File: src/rtl/vga_timing_pkg.sv
// Shared 640x480@60 timing constants, character-cell geometry and the
// scan status bundle carried through the colour-alignment pipe.
package vga_timing_pkg;

  localparam int H_ACTIVE = 640;
  localparam int H_FP     = 16;
  localparam int H_SYNC   = 96;
  localparam int H_BP     = 48;
  localparam int V_ACTIVE = 480;
  localparam int V_FP     = 10;
  localparam int V_SYNC   = 2;
  localparam int V_BP     = 33;

  localparam int H_TOTAL  = H_ACTIVE + H_FP + H_SYNC + H_BP;
  localparam int V_TOTAL  = V_ACTIVE + V_FP + V_SYNC + V_BP;

  localparam int PIPE_LAT          = 2;
  localparam logic SYNC_ACTIVE     = 1'b0;

  localparam int CNT_W     = 10;
  localparam int CELL      = 8;
  localparam int CELL_BITS = 3;
  localparam int COORD_W   = CNT_W - CELL_BITS;

  typedef struct packed {
    logic active;
    logic hs;
    logic vs;
    logic fs;
  } scan_status_t;

  localparam scan_status_t STATUS_IDLE = '{active: 1'b0, hs: 1'b0, vs: 1'b0, fs: 1'b0};

  function automatic logic in_window(input int pos, input int lo, input int len);
    return (pos >= lo) && (pos < lo + len);
  endfunction

endpackage

File: src/rtl/vga_char_timing_if.sv
// Character-coordinate bus to the display block and its returned colour bits.
interface vga_char_timing_if;
  import vga_timing_pkg::*;

  logic [COORD_W-1:0]   char_column;
  logic [COORD_W-1:0]   char_line;
  logic [CELL_BITS-1:0] subchar_line;
  logic [CELL_BITS-1:0] subchar_pixel;
  logic                 vga_red_data;
  logic                 vga_green_data;
  logic                 vga_blue_data;

  modport master (
    output char_column, char_line, subchar_line, subchar_pixel,
    input  vga_red_data, vga_green_data, vga_blue_data
  );

  modport slave (
    input  char_column, char_line, subchar_line, subchar_pixel,
    output vga_red_data, vga_green_data, vga_blue_data
  );
endinterface

File: src/rtl/vga_delay_pipe.sv
// WIDTH x DEPTH shift register; every stage loads rst_val on synchronous reset.
module vga_delay_pipe #(
  parameter int WIDTH = 4,
  parameter int DEPTH = 2
) (
  input  logic             clk,
  input  logic             rst,
  input  logic [WIDTH-1:0] rst_val,
  input  logic [WIDTH-1:0] din,
  output logic [WIDTH-1:0] dout
);

  logic [WIDTH-1:0] stage_q [DEPTH];
  logic [WIDTH-1:0] stage_d [DEPTH];

  always_comb begin
    stage_d[0] = din;
    for (int i = 1; i < DEPTH; i++) begin
      stage_d[i] = stage_q[i-1];
    end
  end

  always_ff @(posedge clk) begin
    if (rst) begin
      for (int i = 0; i < DEPTH; i++) begin
        stage_q[i] <= rst_val;
      end
    end else begin
      for (int i = 0; i < DEPTH; i++) begin
        stage_q[i] <= stage_d[i];
      end
    end
  end

  assign dout = stage_q[DEPTH-1];

endmodule

File: src/rtl/vga_char_timing.sv
// VGA scan timing: free-running counters, character coordinates to the display
// block, and registered colour re-aligned with sync/blanking at the pins.
module vga_char_timing #(
  parameter int   H_ACTIVE    = vga_timing_pkg::H_ACTIVE,
  parameter int   H_FP        = vga_timing_pkg::H_FP,
  parameter int   H_SYNC      = vga_timing_pkg::H_SYNC,
  parameter int   H_BP        = vga_timing_pkg::H_BP,
  parameter int   V_ACTIVE    = vga_timing_pkg::V_ACTIVE,
  parameter int   V_FP        = vga_timing_pkg::V_FP,
  parameter int   V_SYNC      = vga_timing_pkg::V_SYNC,
  parameter int   V_BP        = vga_timing_pkg::V_BP,
  parameter int   PIPE_LAT    = vga_timing_pkg::PIPE_LAT,
  parameter logic SYNC_ACTIVE = vga_timing_pkg::SYNC_ACTIVE
) (
  input  logic              pixel_clock,
  input  logic              reset,
  vga_char_timing_if.master disp,
  output logic              vga_red,
  output logic              vga_green,
  output logic              vga_blue,
  output logic              vga_hsync,
  output logic              vga_vsync,
  output logic              video_active,
  output logic              frame_start
);
  import vga_timing_pkg::*;

  localparam int H_TOT = H_ACTIVE + H_FP + H_SYNC + H_BP;
  localparam int V_TOT = V_ACTIVE + V_FP + V_SYNC + V_BP;

  logic [CNT_W-1:0]     h_count_q, h_count_d;
  logic [CNT_W-1:0]     v_count_q, v_count_d;
  logic                 h_wrap_s;
  logic [COORD_W-1:0]   col_q, col_d, row_q, row_d;
  logic [CELL_BITS-1:0] spx_q, spx_d, sln_q, sln_d;
  scan_status_t         st0_q, st0_d, st_dly_s;
  logic                 red_q, red_d, green_q, green_d, blue_q, blue_d;
  logic                 hsync_q, hsync_d, vsync_q, vsync_d;
  logic                 active_q, active_d, fs_q, fs_d;

  // v_count only advances on the h_count wrap, so vsync edges fall on line boundaries
  always_comb begin
    h_wrap_s  = (int'(h_count_q) == H_TOT - 1);
    h_count_d = h_count_q + 1'b1;
    v_count_d = v_count_q;
    if (h_wrap_s) begin
      h_count_d = '0;
      if (int'(v_count_q) == V_TOT - 1) begin
        v_count_d = '0;
      end else begin
        v_count_d = v_count_q + 1'b1;
      end
    end else begin
      v_count_d = v_count_q;
    end

    col_d = h_count_q[CNT_W-1:CELL_BITS];
    spx_d = h_count_q[CELL_BITS-1:0];
    row_d = v_count_q[CNT_W-1:CELL_BITS];
    sln_d = v_count_q[CELL_BITS-1:0];

    st0_d.active = (int'(h_count_q) < H_ACTIVE) && (int'(v_count_q) < V_ACTIVE);
    st0_d.hs     = in_window(int'(h_count_q), H_ACTIVE + H_FP, H_SYNC);
    st0_d.vs     = in_window(int'(v_count_q), V_ACTIVE + V_FP, V_SYNC);
    st0_d.fs     = (h_count_q == '0) && (v_count_q == '0);
  end

  always_ff @(posedge pixel_clock) begin
    if (reset) begin
      h_count_q <= '0;
      v_count_q <= '0;
      col_q     <= '0;
      row_q     <= '0;
      spx_q     <= '0;
      sln_q     <= '0;
      st0_q     <= STATUS_IDLE;
    end else begin
      h_count_q <= h_count_d;
      v_count_q <= v_count_d;
      col_q     <= col_d;
      row_q     <= row_d;
      spx_q     <= spx_d;
      sln_q     <= sln_d;
      st0_q     <= st0_d;
    end
  end

  // Status emerges from the pipe in the same cycle the display returns its colour
  vga_delay_pipe #(
    .WIDTH ($bits(scan_status_t)),
    .DEPTH (PIPE_LAT)
  ) u_status_pipe (
    .clk     (pixel_clock),
    .rst     (reset),
    .rst_val (STATUS_IDLE),
    .din     (st0_q),
    .dout    (st_dly_s)
  );

  always_comb begin
    red_d    = disp.vga_red_data   & st_dly_s.active;
    green_d  = disp.vga_green_data & st_dly_s.active;
    blue_d   = disp.vga_blue_data  & st_dly_s.active;
    hsync_d  = st_dly_s.hs ? SYNC_ACTIVE : ~SYNC_ACTIVE;
    vsync_d  = st_dly_s.vs ? SYNC_ACTIVE : ~SYNC_ACTIVE;
    active_d = st_dly_s.active;
    fs_d     = st_dly_s.fs;
  end

  always_ff @(posedge pixel_clock) begin
    if (reset) begin
      red_q    <= 1'b0;
      green_q  <= 1'b0;
      blue_q   <= 1'b0;
      hsync_q  <= ~SYNC_ACTIVE;
      vsync_q  <= ~SYNC_ACTIVE;
      active_q <= 1'b0;
      fs_q     <= 1'b0;
    end else begin
      red_q    <= red_d;
      green_q  <= green_d;
      blue_q   <= blue_d;
      hsync_q  <= hsync_d;
      vsync_q  <= vsync_d;
      active_q <= active_d;
      fs_q     <= fs_d;
    end
  end

  assign disp.char_column   = col_q;
  assign disp.char_line     = row_q;
  assign disp.subchar_pixel = spx_q;
  assign disp.subchar_line  = sln_q;
  assign vga_red            = red_q;
  assign vga_green          = green_q;
  assign vga_blue           = blue_q;
  assign vga_hsync          = hsync_q;
  assign vga_vsync          = vsync_q;
  assign video_active       = active_q;
  assign frame_start        = fs_q;

endmodule

File: src/flat_wrapper.sv
// flat-port wrapper written by rule: the top's interface ports become plain ports
module vga_char_timing_flat import vga_timing_pkg::*;
#(
  parameter int   H_ACTIVE    = vga_timing_pkg::H_ACTIVE,
  parameter int   H_FP        = vga_timing_pkg::H_FP,
  parameter int   H_SYNC      = vga_timing_pkg::H_SYNC,
  parameter int   H_BP        = vga_timing_pkg::H_BP,
  parameter int   V_ACTIVE    = vga_timing_pkg::V_ACTIVE,
  parameter int   V_FP        = vga_timing_pkg::V_FP,
  parameter int   V_SYNC      = vga_timing_pkg::V_SYNC,
  parameter int   V_BP        = vga_timing_pkg::V_BP,
  parameter int   PIPE_LAT    = vga_timing_pkg::PIPE_LAT,
  parameter logic SYNC_ACTIVE = vga_timing_pkg::SYNC_ACTIVE
)
  (pixel_clock, reset, vga_red, vga_green, vga_blue, vga_hsync, vga_vsync, video_active, frame_start, disp_char_column, disp_char_line, disp_subchar_line, disp_subchar_pixel, disp_vga_red_data, disp_vga_green_data, disp_vga_blue_data);
  vga_char_timing_if disp_i ();
  input  logic pixel_clock;
  input  logic reset;
  output logic vga_red;
  output logic vga_green;
  output logic vga_blue;
  output logic vga_hsync;
  output logic vga_vsync;
  output logic video_active;
  output logic frame_start;
  output wire logic [$bits(disp_i.char_column)-1:0] disp_char_column;
  output wire logic [$bits(disp_i.char_line)-1:0] disp_char_line;
  output wire logic [$bits(disp_i.subchar_line)-1:0] disp_subchar_line;
  output wire logic [$bits(disp_i.subchar_pixel)-1:0] disp_subchar_pixel;
  input wire logic [$bits(disp_i.vga_red_data)-1:0] disp_vga_red_data;
  input wire logic [$bits(disp_i.vga_green_data)-1:0] disp_vga_green_data;
  input wire logic [$bits(disp_i.vga_blue_data)-1:0] disp_vga_blue_data;
  assign disp_char_column = disp_i.char_column;
  assign disp_char_line = disp_i.char_line;
  assign disp_subchar_line = disp_i.subchar_line;
  assign disp_subchar_pixel = disp_i.subchar_pixel;
  assign disp_i.vga_red_data = disp_vga_red_data;
  assign disp_i.vga_green_data = disp_vga_green_data;
  assign disp_i.vga_blue_data = disp_vga_blue_data;
  vga_char_timing #(.H_ACTIVE(H_ACTIVE), .H_FP(H_FP), .H_SYNC(H_SYNC), .H_BP(H_BP), .V_ACTIVE(V_ACTIVE), .V_FP(V_FP), .V_SYNC(V_SYNC), .V_BP(V_BP), .PIPE_LAT(PIPE_LAT), .SYNC_ACTIVE(SYNC_ACTIVE)) u_core (.pixel_clock(pixel_clock), .reset(reset), .disp(disp_i), .vga_red(vga_red), .vga_green(vga_green), .vga_blue(vga_blue), .vga_hsync(vga_hsync), .vga_vsync(vga_vsync), .video_active(video_active), .frame_start(frame_start));
endmodule
File: config.mk
export PLATFORM = asap7
export DESIGN_NAME = vga_char_timing_flat
export DESIGN_NICKNAME = d
export VERILOG_FILES = /design/src/rtl/vga_timing_pkg.sv /design/src/rtl/vga_char_timing_if.sv /design/src/rtl/vga_delay_pipe.sv /design/src/rtl/vga_char_timing.sv /design/src/flat_wrapper.sv
export SDC_FILE = /design/constraint.sdc
export NUM_CORES = 1
export LEC_CHECK = 0
export ABC_CLOCK_PERIOD_IN_PS = 650
export BUFFER_PORTS_ARGS = -buffer_cell BUFx2_ASAP7_75t_R
export CAP_MARGIN = 20
export CORE_AREA = 1 1 8.6 12.5
export CORNER = TC
export DETAILED_ROUTE_END_ITERATION = 16
export DIE_AREA = 0 0 9.6 13.5
export GPL_TIMING_DRIVEN = 1
export PLACE_DENSITY_LB_ADDON = 0.05
export SYNTH_ARGS = -nofsm -noshare
export SYNTH_HDL_FRONTEND = slang
export SYNTH_HIERARCHICAL = 1
export SYNTH_MINIMUM_KEEP_SIZE = 0
export SYNTH_SLANG_ARGS = --single-unit
File: constraint.sdc
# times in ps, capacitances in fF
create_clock -name pixel_clock -period 650 [get_ports pixel_clock]
set_input_delay 162.5 -clock pixel_clock [delete_from_list [all_inputs] [get_ports pixel_clock]]
set_output_delay 162.5 -clock pixel_clock [all_outputs]
set_load 2 [all_outputs]
==> results_dict.tcl, run 1 <==
set metrics [dict create \
    status "completed" \
    cts_sinks 59 \
    power.leakage_nw 32.44 \
    worst_pin_slew_ps 195.5 \
    drc 0 \
    grt_pass1_vias 1898 \
    hp-class "reg -> reg" \
    antenna_left 0 \
    area_delta_synth_final_pct 17.11 \
    fmax_ghz 2.883 \
    die_y_um 13.50 \
    yosysMostFrequentCell "DFFHQNx1" \
    cts.clk_slew.worst_paths_ps 20 \
    grt.total_usage_pct 5.391 \
    clock_path_buffers 2 \
    routedWlPerCell_um 1.371 \
    place.gp.congestion 0.4977 \
    yosys.cell_types.count 28 \
    ys_ff_latch 59 \
    vias_per_cell 5.296 \
    fillers 445 \
    path_class "reg -> reg" \
    arrival_ps 404 \
    rr_endpoint "u_core/h_count_q[9]" \
    die_width_um 9.600 \
    maxSlewViolCount 0 \
    htree_levels 3 \
    worstPathMaxFanout 23 \
    critPathLaunchType "flop" \
    grt_max_degree 30 \
    grt.overflow.total 0 \
    dp_slack_ps 304.0 \
    cap_viol_max_count 0 \
    peakVddDrop_uv 1526 \
    insertion_delay_ps 61 \
    rrSetupSlack_ps 303 \
    cts_tree "done" \
    finalCriticalPeriod_ps 346.8 \
    ys_warn_count 34 \
    io_pins 32 \
    n_antenna_cell 0 \
    place_hpwl_um 352 \
    dieArea_um2 129.6 \
    rsz0062_at_grt "no" \
    syn_area_um2 32.89 \
    finalCritPeriodShare_pct 53.36 \
    ys.flop_type "DFFHQNx1" \
    maxSlewHeadroom_pct 38.91 \
    cts_buffers 9 \
    synth.top_cells.by_area "DFFHQNx1 52%, NOR2x1 6.9%, INVx1 5.9%, AND3x1 3.7%, NAND2x1 3.7%" \
    fin_nets 289 \
    crit_start "u_core/h_count_q[0]" \
    grt_pass1_wl_um 836 \
    ys_seq_area_share_pct 52.30 \
    cp.required_ps 707 \
    synth_common_cells "59 x DFFHQNx1, 44 x INVx1, 26 x NOR2x1" \
    yosysTopAreaCell "DFFHQNx1" \
    endpoint_kind "flop" \
    power_density_mw_per_mm2 5608 \
    ctsResizeCount 0 \
    setup-tns-final_ps 0 \
    clock_skew_ps 3.558 \
    syn_inst 247 \
    drive_gt1_share_pct 27.08 \
    dp_cells 357 \
    cts_setup_buffers 0 \
    initial_core_util_pct 38.37 \
    io_buffers 31 \
    r2r_cells 4 \
    routed_wirelength_um 510 \
    endpoint "u_core/h_count_q[9]" \
    drt_iter0_drc 33 \
    timing_hold_violations_final 0 \
    core_um2 85.73 \
    clockRootBuffer "BUFx4" \
    final_cells 372 \
    setup_viol 0 \
    async_flop_share_pct 0 \
    r2r-start "u_core/h_count_q[0]" \
    synth.top_cell.area_share_pct 52.30 \
    dr.pass1.iters 3 \
    via_count 1970 \
    hold_buffers 0 \
    core.rowCount 42 \
    fin_ws_ps 303.2 \
    synth_area_per_cell_um2 0.1332 \
]
-- worst max-delay path, stage by stage, from the launching register on --
cell      delay (ps)
DFFHQNx1          78
OR5x1             61
OR5x1            121
AND2x2            57
AND2x2            24
-- registers in the layout (all words and copies together), names as in the netlist --
name,flops
u_core/vga_green,1
u_core/disp.subchar_line,3
u_core/vga_blue,1
u_core/vga_red,1
u_core/disp.char_column,7
u_core/vga_vsync,1
u_core/disp.subchar_pixel,3
u_core/st0_q,4
u_core/u_status_pipe/stage_q,8
u_core/h_count_q,10
u_core/video_active,1
u_core/v_count_q,10
u_core/frame_start,1
u_core/disp.char_line,7
u_core/vga_hsync,1
-- worst min path at each step --
stage,startpoint,to,slack [ps],cells after the start
2_1_floorplan,u_core/u_status_pipe/stage_q[0][6],u_core/vga_hsync,52,2
3_3_place_gp,u_core/u_status_pipe/stage_q[0][5],u_core/vga_vsync,53,2
3_5_place_dp,u_core/u_status_pipe/stage_q[0][6],u_core/vga_hsync,52,2
4_1_cts,u_core/u_status_pipe/stage_q[0][6],u_core/vga_hsync,51,2
5_1_grt,u_core/u_status_pipe/stage_q[0][6],u_core/vga_hsync,52,2
6_report,u_core/u_status_pipe/stage_q[0][6],u_core/vga_hsync,50,2
-- power breakdown --
part,internal [W],leakage [nW],switching [W]
Combinational,0.00000705,17.1,0.00000726
Clock,0.0000498,2.27,0.0000372
Sequential,0.000112,13.1,0.00000281
Total,0.000169,32.4,0.0000473
-- routing by layer --
| layer | wire, µm | share of wire, % | GRT usage, % |
|---|---|---|---|
| M7 | 0 | 0 | 0 |
| M6 | 0 | 0 | 0 |
| M5 | 33 | 6.5 | 3.874 |
| M4 | 30 | 5.9 | 2.270 |
| M3 | 259 | 51 | 10.86 |
| M2 | 186 | 36 | 9.538 |
-- per-stage QoR --
stage	total power [W]	utilization, %	hold WS [ps]	area [µm²]
after floorplan	0.0001311	-	51.53	33.20
after global placement	0.0001334	42.84	52.83	36.73
after detailed placement	0.0001334	42.84	52.48	36.73
after CTS	0.0002177	44.93	50.57	38.52
after global routing	0.0002225	44.93	52.29	38.52
final	0.0002160	44.93	49.54	38.52
-- final cells by class --
type	count	area, µm²	share of cell area (%)
tap	84	2.449	6.359
multi-input combinational	128	12.28	31.87
clock buffer	15	1.793	4.656
tie	8	0.3499	0.9084
sequential	59	17.20	44.66
timing repair buffer	33	2.435	6.321
inverter	45	2.012	5.223
-- logic make-up (layout without fill, tap and decap cells) --
family                 after synthesis  after routing  synth area share (%)
XOR/XNOR                             2              2                0.9752
other                                1              8                0.1330
buffers and inverters               59             93                 10.24
flip-flops                          59             59                 52.30
AO/OA/AOI/OAI                       30             30                 9.752
AND/OR/NAND/NOR                     96             96                 26.60
-- layout by cell type, fill, tap and decap left out, types with 5 or more instances in the layout --
master    netlist  layout
DFFHQNx1       59      59
INVx1          44      44
BUFx2           9      33
NOR2x1         26      26
NAND2x1        14      14
AND3x1         14      14
AND2x2         12      12
AO21x1         11      11
BUFx4           0       9
OA21x2          9       9
OR3x1           8       8
TIELOx1         1       8
AND4x1          7       7
OR4x1           5       5
Note: power is estimated with default switching activity, not from simulation.
==> inputs of run 2 (changes only) <==
--- a/config.mk
+++ b/config.mk
@@ -5,7 +5,7 @@
 export SDC_FILE = /design/constraint.sdc
 export NUM_CORES = 1
 export LEC_CHECK = 0
-export ABC_CLOCK_PERIOD_IN_PS = 650
+export ABC_CLOCK_PERIOD_IN_PS = 350
 export BUFFER_PORTS_ARGS = -buffer_cell BUFx2_ASAP7_75t_R
 export CAP_MARGIN = 20
 export CORE_AREA = 1 1 8.6 12.5
==> constraint.sdc (replaced) <==
# times in ps, capacitances in fF
create_clock -name pixel_clock -period 350 [get_ports pixel_clock]
set_input_delay 87.5 -clock pixel_clock [delete_from_list [all_inputs] [get_ports pixel_clock]]
set_output_delay 87.5 -clock pixel_clock [all_outputs]
set_load 2 [all_outputs]
==> results_dict.tcl, run 2 (synthesized netlist as in run 1, its figures left out) <==
set metrics [dict create \
    n_antenna_cell 0 \
    cts.clk_slew.worst_paths_ps 22 \
    dieArea_um2 129.6 \
    biggestRegsByFlops "u_core/h_count_q: 10 flops, u_core/v_count_q: 10 flops, u_core/u_status_pipe/stage_q: 8 flops" \
    cap_viol_max_count 0 \
    via_count 1996 \
    grt.total_usage_pct 5.520 \
    endpoint_kind "flop" \
    io_buffers 31 \
    place.gp.congestion 0.5021 \
    io_pins 32 \
    grt.overflow.total 0 \
    die_y_um 13.50 \
    arrival_ps 353 \
    place_hpwl_um 361 \
    routed_wirelength_um 512 \
    cts_setup_buffers 0 \
    fillers 462 \
    hp-class "in -> reg" \
    htree_levels 3 \
    drt_iter0_drc 28 \
    cts_sinks 59 \
    grt_max_degree 24 \
    insertion_delay_ps 62 \
    fmax_ghz 3.382 \
    r2r_cells 5 \
    dp_slack_ps 56.64 \
    area_delta_synth_final_pct 20.04 \
    drc 0 \
    power_density_mw_per_mm2 10700 \
    status "completed" \
    setup_viol 0 \
    antenna_left 0 \
    holdPathStages 2 \
    vias_per_cell 5.253 \
    rsz0062_at_grt "no" \
    timing_hold_violations_final 0 \
    critPathLaunchType "flop" \
    final_common_cell "DFFHQNx1" \
    routedWlPerCell_um 1.347 \
    worstPathMaxFanout 23 \
    initial_core_util_pct 38.37 \
    peakVddDrop_uv 3134 \
    maxSlewHeadroom_pct 78.65 \
    die_width_um 9.600 \
    grt_pass1_vias 1940 \
    core.rowCount 42 \
    worst_pin_slew_ps 68.31 \
    clock_skew_ps 3.638 \
    clock_path_buffers 2 \
    cts_tree "done" \
    path_class "reg -> reg" \
    clockRootBuffer "BUFx4" \
    fin_ws_ps 54.28 \
    maxSlewViolCount 0 \
    core_um2 85.73 \
    finalCriticalPeriod_ps 295.7 \
    setup-tns-final_ps 0 \
    grt_pass1_wl_um 857 \
    final_cell_mix "59 x DFFHQNx1, 44 x INVx1, 31 x BUFx2, 26 x NOR2x1" \
    dr.pass1.iters 3 \
    hold_buffers 0 \
    cp.required_ps 408 \
    drive_gt1_share_pct 29.05 \
    ctsResizeCount 0 \
    finalCritPeriodShare_pct 84.49 \
    cts_buffers 9 \
    fin_nets 296 \
    power.leakage_nw 34.23 \
]
-- run 2: worst paths after layout --
path	start	to	slack (ps)
setup / recovery	u_core/h_count_q[2]	u_core/h_count_q[9]	54
hold / removal	disp_vga_red_data	u_core/vga_red	39
setup reg to reg	u_core/h_count_q[2]	u_core/h_count_q[9]	54
hold reg to reg	u_core/u_status_pipe/stage_q[0][5]	u_core/vga_vsync	52
-- run 2: layout make-up --
type	count	area (µm²)	share of cell area [%]
Sequential cell	59	17.20	43.57
Multi-Input combinational cell	128	12.28	31.09
Timing Repair Buffer	40	3.106	7.866
Tap cell	84	2.449	6.204
Inverter	45	2.012	5.096
Clock buffer	12	1.764	4.468
Tie cell	8	0.3499	0.8863
Clock inverter	4	0.3208	0.8124
-- run 2: critical path: stages (launching register included) --
cell      delay [ps]
DFFHQNx1          73
OR5x1             64
OR5x1             50
BUFx3             42
AND2x2            39
AND2x2            23
-- run 2: report_power, final --
group / switching [W] / total, W / internal, W / leakage [nW]
registers: 0.00000416 / 0.000212 / 0.000207 / 13.1
logic: 0.0000151 / 0.0000293 / 0.0000142 / 18.4
clock network: 0.0000782 / 0.000181 / 0.000103 / 2.76
total: 0.0000975 / 0.000422 / 0.000325 / 34.2
-- run 2: metal layers --
metal | global-route usage [%] | up-vias | routed length, µm
M1 | - | 864 | -
M2 | 10.19 | 1034 | 193
M4 | 2.918 | 32 | 35
M7 | 0 | - | 0
M5 | 3.353 | 0 | 29
M3 | 10.79 | 66 | 255
M6 | 0 | 0 | 0
-- run 2: metrics by stage --
stage / total power, W / util (%) / instance area, µm² / instances / hold slack (ps)
floorplan: 0.0002435 / - / 33.20 / 254 / 51.53
global placement: 0.0002493 / 43.62 / 37.40 / 364 / 52.70
detailed placement: 0.0002493 / 43.62 / 37.40 / 364 / 52.52
CTS: 0.0004261 / 46.05 / 39.48 / 380 / 36.51
global route: 0.0004341 / 46.05 / 39.48 / 380 / 34.36
finish: 0.0004224 / 46.05 / 39.48 / 380 / 39.39
==> inputs of run 3 (changes only) <==
--- a/config.mk
+++ b/config.mk
@@ -5,7 +5,7 @@
 export SDC_FILE = /design/constraint.sdc
 export NUM_CORES = 1
 export LEC_CHECK = 0
-export ABC_CLOCK_PERIOD_IN_PS = 350
+export ABC_CLOCK_PERIOD_IN_PS = 280
 export BUFFER_PORTS_ARGS = -buffer_cell BUFx2_ASAP7_75t_R
 export CAP_MARGIN = 20
 export CORE_AREA = 1 1 8.6 12.5
==> constraint.sdc (replaced) <==
# times in ps, capacitances in fF
create_clock -name pixel_clock -period 280 [get_ports pixel_clock]
set_input_delay 70 -clock pixel_clock [delete_from_list [all_inputs] [get_ports pixel_clock]]
set_output_delay 70 -clock pixel_clock [all_outputs]
set_load 2 [all_outputs]
==> results_dict.tcl, run 3 (synthesized netlist as in run 1, its figures left out) <==
set metrics [dict create \
    status "completed" \
    timing_hold_violations_final 0 \
    drc 0 \
    io_buffers 31 \
    combPwrFrac_pct 7.6 \
    crit_path_max_incr_delay_ps 61 \
    htree_levels 3 \
    fin_nets 305 \
    routedWlPerCell_um 1.388 \
    routed_wirelength_um 540 \
    cts.clk_slew.worst_paths_ps 21 \
    setup_viol 0 \
    hold_buffers 0 \
    final_cell_mix "59 x DFFHQNx1, 44 x INVx1, 32 x BUFx2, 26 x NOR2x1, 16 x BUFx3" \
    r2r_cells 5 \
    final_common_cell "DFFHQNx1" \
    cts_sinks 59 \
    vias_per_cell 5.105 \
    grt.overflow.total 0 \
    path_class "reg -> reg" \
    dieArea_um2 129.6 \
    crit_start "u_core/h_count_q[4]" \
    grt_max_degree 17 \
    switching_share_pct 21.32 \
    maxSlewHeadroom_pct 79.91 \
    antenna_left 0 \
    p_switching_w 0.0001161 \
    cp.depth 5 \
    p_total_w 0.0005446 \
    place_hpwl_um 394.3 \
    clock_path_buffers 2 \
    grt_pass1_vias 1962 \
    cap_viol_max_count 0 \
    seqPwrFrac_pct 48.3 \
    grt_pass1_wl_um 878 \
    clockRootBuffer "BUFx4" \
    cts_setup_buffers 0 \
    arrival_ps 320 \
    wl_m4_um 36 \
    dp_cells 373 \
    die_width_um 9.600 \
    cp.required_ps 337 \
    drt-m2-wl_um 191 \
    via_count 1986 \
    dr.pass1.iters 4 \
    rrSetupSlack_ps 17 \
    biggestRegsByFlops "u_core/h_count_q: 10 flops, u_core/v_count_q: 10 flops, u_core/u_status_pipe/stage_q: 8 flops" \
    finalCriticalPeriod_ps 263.0 \
    holdPathStages 2 \
    path_cells "OR5x1, OR5x1, BUFx3, AND2x2, AND2x2" \
    rr_endpoint "u_core/h_count_q[9]" \
    worst-path-buf-inv 1 \
    clockPowerShare_pct 44.1 \
    finalCritPeriodShare_pct 93.92 \
    hold_ws_ps 22.05 \
    n_antenna_cell 0 \
    fmax_ghz 3.803 \
    maxSlewViolCount 0 \
    drive_gt1_share_pct 31.15 \
    ctsResizeCount 0 \
    final_cells 389 \
    setup-tns-final_ps 0 \
    core_um2 85.73 \
    die_y_um 13.50 \
    hp-class "in -> reg" \
    insertion_delay_ps 61 \
    initial_core_util_pct 38.37 \
    worstHoldStart "disp_vga_red_data" \
    hold_end "u_core/vga_red" \
    r2r-start "u_core/h_count_q[4]" \
    drt_iter0_drc 25 \
    rsz0062_at_grt "no" \
    grt.total_usage_pct 5.734 \
    cts_tree "done" \
    m3_length_um 279 \
    critPathTopFamily "simple AND/OR/NAND/NOR gates" \
    cts_buffers 9 \
    slowest_stage "OR5x1" \
    worst_pin_slew_ps 64.30 \
    power.leakage_nw 36.30 \
    worstPathMaxFanout 9 \
    endpoint_kind "flop" \
    critPathLaunchType "flop" \
    core.rowCount 42 \
    power_density_mw_per_mm2 13460 \
    clock_skew_ps 3.245 \
    peakVddDrop_uv 3367 \
    intPower_w 0.0004285 \
    place.gp.congestion 0.4972 \
    io_pins 32 \
    area_delta_synth_final_pct 23.05 \
]
==> run 3: changes by cell type in the layout (fill, tap and decap cells not counted), sizes merged <==
cell  before  now
BUF       52   64
INV       49   46
==> run 3: worst reg2reg max path, stage by stage (launching register included) <==
cell,delay (ps)
DFFHQNx1,55
OR5x1,61
OR5x1,58
BUFx3,32
AND2x2,32
AND2x2,23
==> run 3: layout make-up <==
cell class | count | area (µm²)
clock buffer | 15 | 2.158
clock inverter | 1 | 0.07290
fill | 483 | 45.26
inverter | 45 | 2.012
multi-input combinational | 128 | 12.28
sequential | 59 | 17.20
tap | 84 | 2.449
tie | 8 | 0.3499
timing repair buffer | 49 | 3.951
==> run 3: layer usage <==
metal  GRT usage [%]  up-vias  part of all wire [%]
M1                 -      882                     -
M2             10.78      997                    35
M3             11.36       72                    52
M4             1.816       35                   6.7
M5             4.297        0                   6.1
M6                 0        0                     0
M7                 0        -                     0
==> run 3: power by group through the flow <==
stage | logic [W] | clock network, W | registers (W)
floorplan | 0.0000306 | 0 | 0.000274
global placement | 0.0000419 | 0 | 0.000273
detailed placement | 0.0000418 | 0 | 0.000273
CTS | 0.0000420 | 0.000244 | 0.000263
global route | 0.0000439 | 0.000253 | 0.000263
finish | 0.0000413 | 0.000240 | 0.000263
==> run 3: how the worst max path moves through the flow <==
stage / to / slack [ps]
CTS: u_core/h_count_q[9] / 17
detailed placement: u_core/v_count_q[5] / 18
floorplan: u_core/v_count_q[5] / 1
global route: u_core/h_count_q[9] / 9
global placement: u_core/v_count_q[5] / 19
finish: u_core/h_count_q[9] / 17
==> run 3: stage by stage <==
stage	setup slack [ps]	utilization, %	area, µm²
5_1_grt	8.873	47.21	40.47
4_1_cts	17.26	47.21	40.47
3_3_place_gp	18.58	44.61	38.24
3_5_place_dp	17.62	44.61	38.24
2_1_floorplan	1.271	-	33.20
6_report	17.04	47.21	40.47
